--- src/rtl/sram_bank.sv ---
// Single-port word SRAM bank with byte-enable writes, registered reads and a
// valid/ready response. Optional power-on clear: SRAM_BANK_INIT_CLEAR_EN.
package core_cfg;
    localparam int REG_ADDR_WIDTH = 5;
    localparam int XLEN           = 64;
endpackage

// state   | meaning
// INIT    | clearing array one word per cycle, requests blocked
// IDLE    | serving requests
module sram_bank #(
    parameter int ADDR_WIDTH = core_cfg::REG_ADDR_WIDTH,
    parameter int DATA_WIDTH = core_cfg::XLEN
) (
    input  logic                    clk,
    input  logic                    rst_n,
    input  logic                    req_valid,
    output logic                    req_ready,
    input  logic                    req_we,
    input  logic [ADDR_WIDTH-1:0]   req_addr,
    input  logic [DATA_WIDTH-1:0]   req_wdata,
    input  logic [DATA_WIDTH/8-1:0] req_be,
    output logic                    rsp_valid,
    input  logic                    rsp_ready,
    output logic [DATA_WIDTH-1:0]   rsp_rdata,
    output logic                    init_busy
);

    localparam int DEPTH = 2 ** ADDR_WIDTH;
    localparam int NB    = DATA_WIDTH / 8;

    generate
        if (DATA_WIDTH % 8 != 0) begin : g_width_check
            $error("sram_bank: DATA_WIDTH must be a multiple of 8");
        end
    endgenerate

    logic [DATA_WIDTH-1:0] mem [DEPTH];

    logic                  in_idle;
    logic                  init_we;
    logic [ADDR_WIDTH-1:0] init_cnt;
    logic                  accept;
    logic                  rd_accept;
    logic                  wr_accept;

`ifdef SRAM_BANK_INIT_CLEAR_EN
    typedef enum logic {
        ST_INIT = 1'b0,
        ST_IDLE = 1'b1
    } state_t;

    state_t state;
    state_t state_nxt;

    always_ff @(posedge clk or negedge rst_n) begin
        if (!rst_n) begin
            state    <= ST_INIT;
            init_cnt <= '0;
        end else begin
            state <= state_nxt;
            if (state == ST_INIT) begin
                init_cnt <= init_cnt + 1'b1;
            end
        end
    end

    always_comb begin
        state_nxt = state;
        case (state)
            ST_INIT: begin
                if (init_cnt == {ADDR_WIDTH{1'b1}}) begin
                    state_nxt = ST_IDLE;
                end
            end
            ST_IDLE: state_nxt = ST_IDLE;
            default: state_nxt = ST_INIT;
        endcase
    end

    assign in_idle   = (state == ST_IDLE);
    assign init_we   = (state == ST_INIT);
    assign init_busy = rst_n && (state == ST_INIT);
`else
    // Without the clear there is no state; ready is only masked while in reset.
    assign in_idle   = rst_n;
    assign init_we   = 1'b0;
    assign init_cnt  = '0;
    assign init_busy = 1'b0;
`endif

    assign req_ready = in_idle && (!rsp_valid || rsp_ready);
    assign accept    = req_valid && req_ready;
    assign rd_accept = accept && !req_we;
    assign wr_accept = accept && req_we;

    // Array is deliberately outside the reset domain.
    always_ff @(posedge clk) begin
        if (init_we) begin
            mem[init_cnt] <= '0;
        end else if (wr_accept) begin
            for (int i = 0; i < NB; i++) begin
                if (req_be[i]) begin
                    mem[req_addr][8*i +: 8] <= req_wdata[8*i +: 8];
                end
            end
        end
    end

    always_ff @(posedge clk or negedge rst_n) begin
        if (!rst_n) begin
            rsp_valid <= 1'b0;
            rsp_rdata <= '0;
        end else if (rd_accept) begin
            rsp_valid <= 1'b1;
            rsp_rdata <= mem[req_addr];
        end else if (rsp_ready) begin
            rsp_valid <= 1'b0;
        end
    end

endmodule

--- config.mk ---
export PLATFORM = ihp-sg13g2
export DESIGN_NAME = sram_bank
export DESIGN_NICKNAME = d
export VERILOG_FILES = /design/src/rtl/sram_bank.sv
export SDC_FILE = /design/constraint.sdc
export NUM_CORES = 2
export LEC_CHECK = 0
export BUFFER_PORTS_ARGS = -buffer_cell sg13g2_buf_4
export CAP_MARGIN = 20
export CORE_ASPECT_RATIO = 1.4
export CORE_MARGIN = 24
export CORE_UTILIZATION = 56
export DETAILED_ROUTE_END_ITERATION = 16
export PLACE_DENSITY_LB_ADDON = 0.15
export SYNTH_ARGS = -nofsm -noshare
export SYNTH_HDL_FRONTEND = slang
export SYNTH_SLANG_ARGS = --single-unit
--- constraint.sdc ---
create_clock -name clk -period 1.4 [get_ports clk]
set_input_delay 0.28 -clock clk [delete_from_list [all_inputs] [get_ports clk]]
set_output_delay 0.28 -clock clk [all_outputs]
set_load 0.01 [all_outputs]
Word-level counts from Yosys, hierarchy flattened:

Memories as Yosys holds them, arrays and structs flattened. A register that Yosys moved wholly into a read port is not among the register bits.
Cells that the tools add are included.

* mux-type cells: 26
* reductions and logical operators: 9

Operator list (count)
* 2-to-1 mux 1 bit: 26
* logical AND 1 bit: 4
* logical NOT 1 bit: 3
* nonzero test 2 bit: 1
* logical OR 1 bit: 1

* memories: 1
* memory bits (writable): 2048
* bits in registers: 1
* logic and storage cells: 37
* bits of input ports: 82
* output and inout port bits: 67

Memories
* mem: words 32, bits a word 64, read ports 1, clocked after memory_dff 1, wr ports 1, RTL line 38 `logic [DATA_WIDTH-1:0] mem [DEPTH];`

Depth between registers and ports, before layout:

* depth after elaboration: 7
* mapped depth: 11
* depth with buffers taken out: 5

Worst setup path before layout:

OpenSTA, ideal clock, no wires.

* path kind: input to register
* start point: input port rsp_ready
* end point: memory mem[22][13] (netlist bit)
* setup slack: -0.071 ns
* data arrival time: 1.348 ns
* data required time: 1.277 ns
* path buffers: 6
* stages: 11
* library setup time: 0.123 ns
* cells stage by stage: nand2b_2 -> buf_8 -> and4_2 -> buf_16 -> buf_16 -> nand2_2 -> buf_16 -> buf_16 -> nor2_2 -> buf_8 -> mux2_2

* cells in the longest elaborated chain, start to end: 6

RTL lines
* start, declared: RTL line 24 `input logic rsp_ready,`
* logical OR 1 bit: RTL line 92 `assign req_ready = in_idle && (!rsp_valid || rsp_ready);`
* logical AND 1 bit: RTL line 92
* logical AND 1 bit: RTL line 93 `assign accept = req_valid && req_ready;`
* logical AND 1 bit: RTL line 95 `assign wr_accept = accept && req_we;`
* 2-to-1 mux 1 bit: RTL line 101 `end else if (wr_accept) begin`
* 2-to-1 mux 1 bit (implied by the code): RTL line 104 `mem[req_addr][8*i +: 8] <= req_wdata[8*i +: 8];`
* end, declared: RTL line 38

No other way between the ends.

Worst setup path in the final report:

* start point: register rsp_valid
* end point: memory mem[5][5] (netlist bit)

* cells in the longest elaborated chain, start to end: 7

RTL lines
* start, declared: RTL line 23 `output logic rsp_valid,`
* start signal, assigned: RTL line 112 `rsp_valid <= 1'b0;`
* start signal, assigned: RTL line 115 `rsp_valid <= 1'b1;`
* start signal, assigned: RTL line 118 `rsp_valid <= 1'b0;`
* logical NOT 1 bit: RTL line 92
* logical OR 1 bit: RTL line 92
* logical AND 1 bit: RTL line 92
* logical AND 1 bit: RTL line 93
* logical AND 1 bit: RTL line 95
* 2-to-1 mux 1 bit: RTL line 101
* 2-to-1 mux 1 bit (implied by the code): RTL line 104

No other way between the ends.

==> impl_metrics.yaml <==
routing:
  drc_errors: 0
  viasPerCell: 6.30
  wl_per_cell_um: 41.9
  firstDrtPassIters: 5
  antenna_left: 0
  wirelength_um: 428000
  vias: 64200
  initialDrtViolationCount: 3746
layout:
  nets: 10200
  stdcell_area_sq_um: 229000
  multi_input_area_sq_um: 68200
  fin_cells: 10200
  fillCellCount: 13500
  area_delta_synth_final_pct: 23.3
  drive_gt1_share_pct: 18.9
  ff_latch_area_sq_um: 104000
floorplanning:
  io_pins: 149
  die_h_um: 730
  core-area_sq_um: 329000
  initial_core_util_pct: 56.5
  dieWidth_um: 535
  die-area_sq_um: 390000
  rows: 179
  tapCellCount: 0
cts:
  cts_max_level: 6
  cts-root-to-sink-buffers: 4
  cts.clk_slew.worst_paths_ns: 0.03
  cts.sinks: 2113
  cts_root_buf: "buf_16"
  cts_buffers: 346
  clock_latency_ns: 0.47
  cts_tree: "done"
critical_path:
  cp-startpoint: "rsp_valid"
  r2r_cells: 9
  rr_startpoint: "rsp_valid"
  cp_max_fo: 7
  critical_path_class: "flip-flop to flip-flop"
  required_ns: 1.74
  cp-start-kind: "flip-flop"
  arrival_ns: 1.80
  cp-end-kind: "flip-flop"
place:
  gp_congestion: 0.490
  port_buffers: 147
  hpwl_um: 323000
  dp_cells: 9722
  dpl-instance-area_sq_um: 210000
pwr:
  vdd_drop_max_mv: 21.9
  combPwrFrac_pct: 5.8
  powerDensity_nw_per_um2: 672
  p_leak_nw: 8240
  clkPwrFrac_pct: 37.6
  p_switching_mw: 24.5
  internal-power_mw: 130
  pwr-share-seq_pct: 56.6
  switching_share_pct: 15.9
sta:
  worstMarginPinSlew_ns: 0.463
  fin_crit_ns: 1.46
  finalSetupViolations: 222
  fmax_mhz: 684
  slew_viol_final: 0
  timing.final.ws_setup_ns: -0.0609
  drv_fanout: 2
  skew_ns: 0.0156
  hold_viol_final: 0
  relSlewSlack_pct: 81.5
  rsz0062_at_grt: "true"
  finalCritPeriodShare_pct: 104
min_path:
  holdPathStages: 3
  hold_class: "input port to flip-flop"
  hp-start: "req_wdata[5]"
status:
  status: "complete, but fails checks"
  violations: "max-fanout violations, negative setup slack"
grt:
  grt_pass1_vias: 67800
  grt.overflow.total: 0
  grt_start_max_net_pins: 17
  grt_pass1_wl_um: 603000
  antenna_found_initial: 6
  track_usage_pct: 13.8
logic_synthesis:
  synth_top_cell_by_area: "dfrbpq_1"
  synth.area.top_cells: "dfrbpq_1 56%, mux2_1 22%, mux4_1 5.3%"
  synth_seq_cells: 2113
  synth_cell_types: 36
  ys_warn_count: 1
  syn-cell-area_sq_um: 186000
  syn_area_per_cell_sq_um: 26.7
  synth_cells: 6960
  synth_top_area_share_pct: 55.7
  synth_seq_area_share_pct: 55.7
job:
  maxCapViolations: 0
[cell families after synthesis]
| family | count (synthesis) | synth area share (%) |
|---|---|---|
| AOI/OAI and AO/OA | 435 | 2.56 |
| buffers and inverters | 916 | 7.70 |
| DFF | 2113 | 55.7 |
| muxes | 2773 | 30.1 |
| other | 2 | 0.00781 |
| and+or+nand+nor | 721 | 3.95 |
[path summary, 6_finish.rpt]
check | endpoint | slack, ns
setup / recovery | mem[5][5] | -0.06
hold / removal | mem[0][5] | 0.15
setup reg to reg | mem[5][5] | -0.06
hold reg to reg | rsp_rdata[23] | 0.30
max in group asynchronous | rsp_rdata[37] | 0.34
min in group asynchronous | rsp_rdata[3] | 0.19
[repair_timing]
| item | CTS | global route |
|---|---|---|
| hold buffers | 61 | 0 |
| setup endpoints to repair | 195 | 1630 |
| pin swaps | 27 | 100 |
| endpoints found under the hold margin | 212 | 0 |
| gates resized for setup | 36 | 90 |
| setup buffers | 19 | 20 |
[layer usage]
metal,routed length [um],GRT usage (%),vias to the layer above
Metal4,15900,0.604,12
Metal1,-,-,31600
Metal3,183000,21.4,1583
Metal5,182,0,-
Metal2,229000,34.3,31000
[power groups by stage]
stage	Sequential [mW]	Clock, mW	Combinational (mW)
finish	87.2	58.0	8.93
global route	87.4	60.0	9.57
CTS	87.2	57.8	8.74
detailed placement	87.8	0	8.54
global placement	87.7	0	8.39
floorplan	87.3	0	5.62
[worst max-delay path, cell delays in order, from the launching register on]
cell and delay (ns):
dfrbpq_2 0.19, nand2b_2 0.08, and4_2 0.23, buf_16 0.10, nand2_2 0.10, buf_8 0.11
buf_1 0.07, nor2_2 0.13, buf_8 0.14, mux2_1 0.17
[cell type report]
cell class	instances	share of cell area, %
Inverter	66	0.157
Timing Repair Buffer	1659	11.0
Sequential cell	2113	45.2
Tie cell	2049	6.49
Antenna cell	7	0.0166
Multi-Input combinational cell	3929	29.7
Clock inverter	1	0.00237
Clock buffer	374	7.40
[flip-flops by register name, indices dropped and copies added (netlist names)]
signal and flops:
rsp_valid 1, mem 2048, rsp_rdata 64
[cells in the final DEF, fill, tap and decap left out, types with 3 or more instances in the layout]
cell type,n
dlygate4sd3_1,61
nor2b_1,6
and2_2,3
nand2b_1,57
buf_1,607
inv_1,67
antennanp,7
buf_4,276
and2_1,48
and4_1,83
or2_1,3
nor2_1,71
a22oi_1,278
tiehi,2048
mux2_1,2239
nand2_2,56
buf_8,489
nor2_2,212
nand2_1,47
buf_2,163
mux4_1,258
and3_1,3
o21ai_1,64
and4_2,9
a21oi_1,32
mux2_2,276
dfrbpq_1,2112
a221oi_1,57
nand3_1,98
a21oi_2,3
buf_16,437
nor3_1,7
or4_1,11
[Yosys cell counts, drive strengths merged]
cell type and n:
mux4 258, nor2 283, nand4 2, a221oi 57
inv 66, tiehi 1, tielo 1, and4 92
nand2b 58, and3 3, nor4 1, nor2b 7
buf 850, and2 51, or2 3, a22oi 278
nand3 98, nand2 103, a21oi 35, or4 11
nand3b 2, o21ai 64, a21o 1, dfrbpq 2113
nor3 7, mux2 2515
[stage by stage]
step	setup TNS (ns)	utilization [%]	total power, mW	hold WS, ns	setup WS, ns
3_3_place_gp	-460.80	63.7	96.1	0.295	-0.448
5_1_grt	-61.75	69.6	157	0.00589	-0.107
6_report	-2.83	69.6	154	0.150	-0.0609
4_1_cts	-8.47	69.3	154	0.000948	-0.0682
2_1_floorplan	-8.91	-	92.9	0.297	-0.0308
3_5_place_dp	-501.84	63.8	96.3	0.293	-0.524
(Power assumes the default switching activity.)
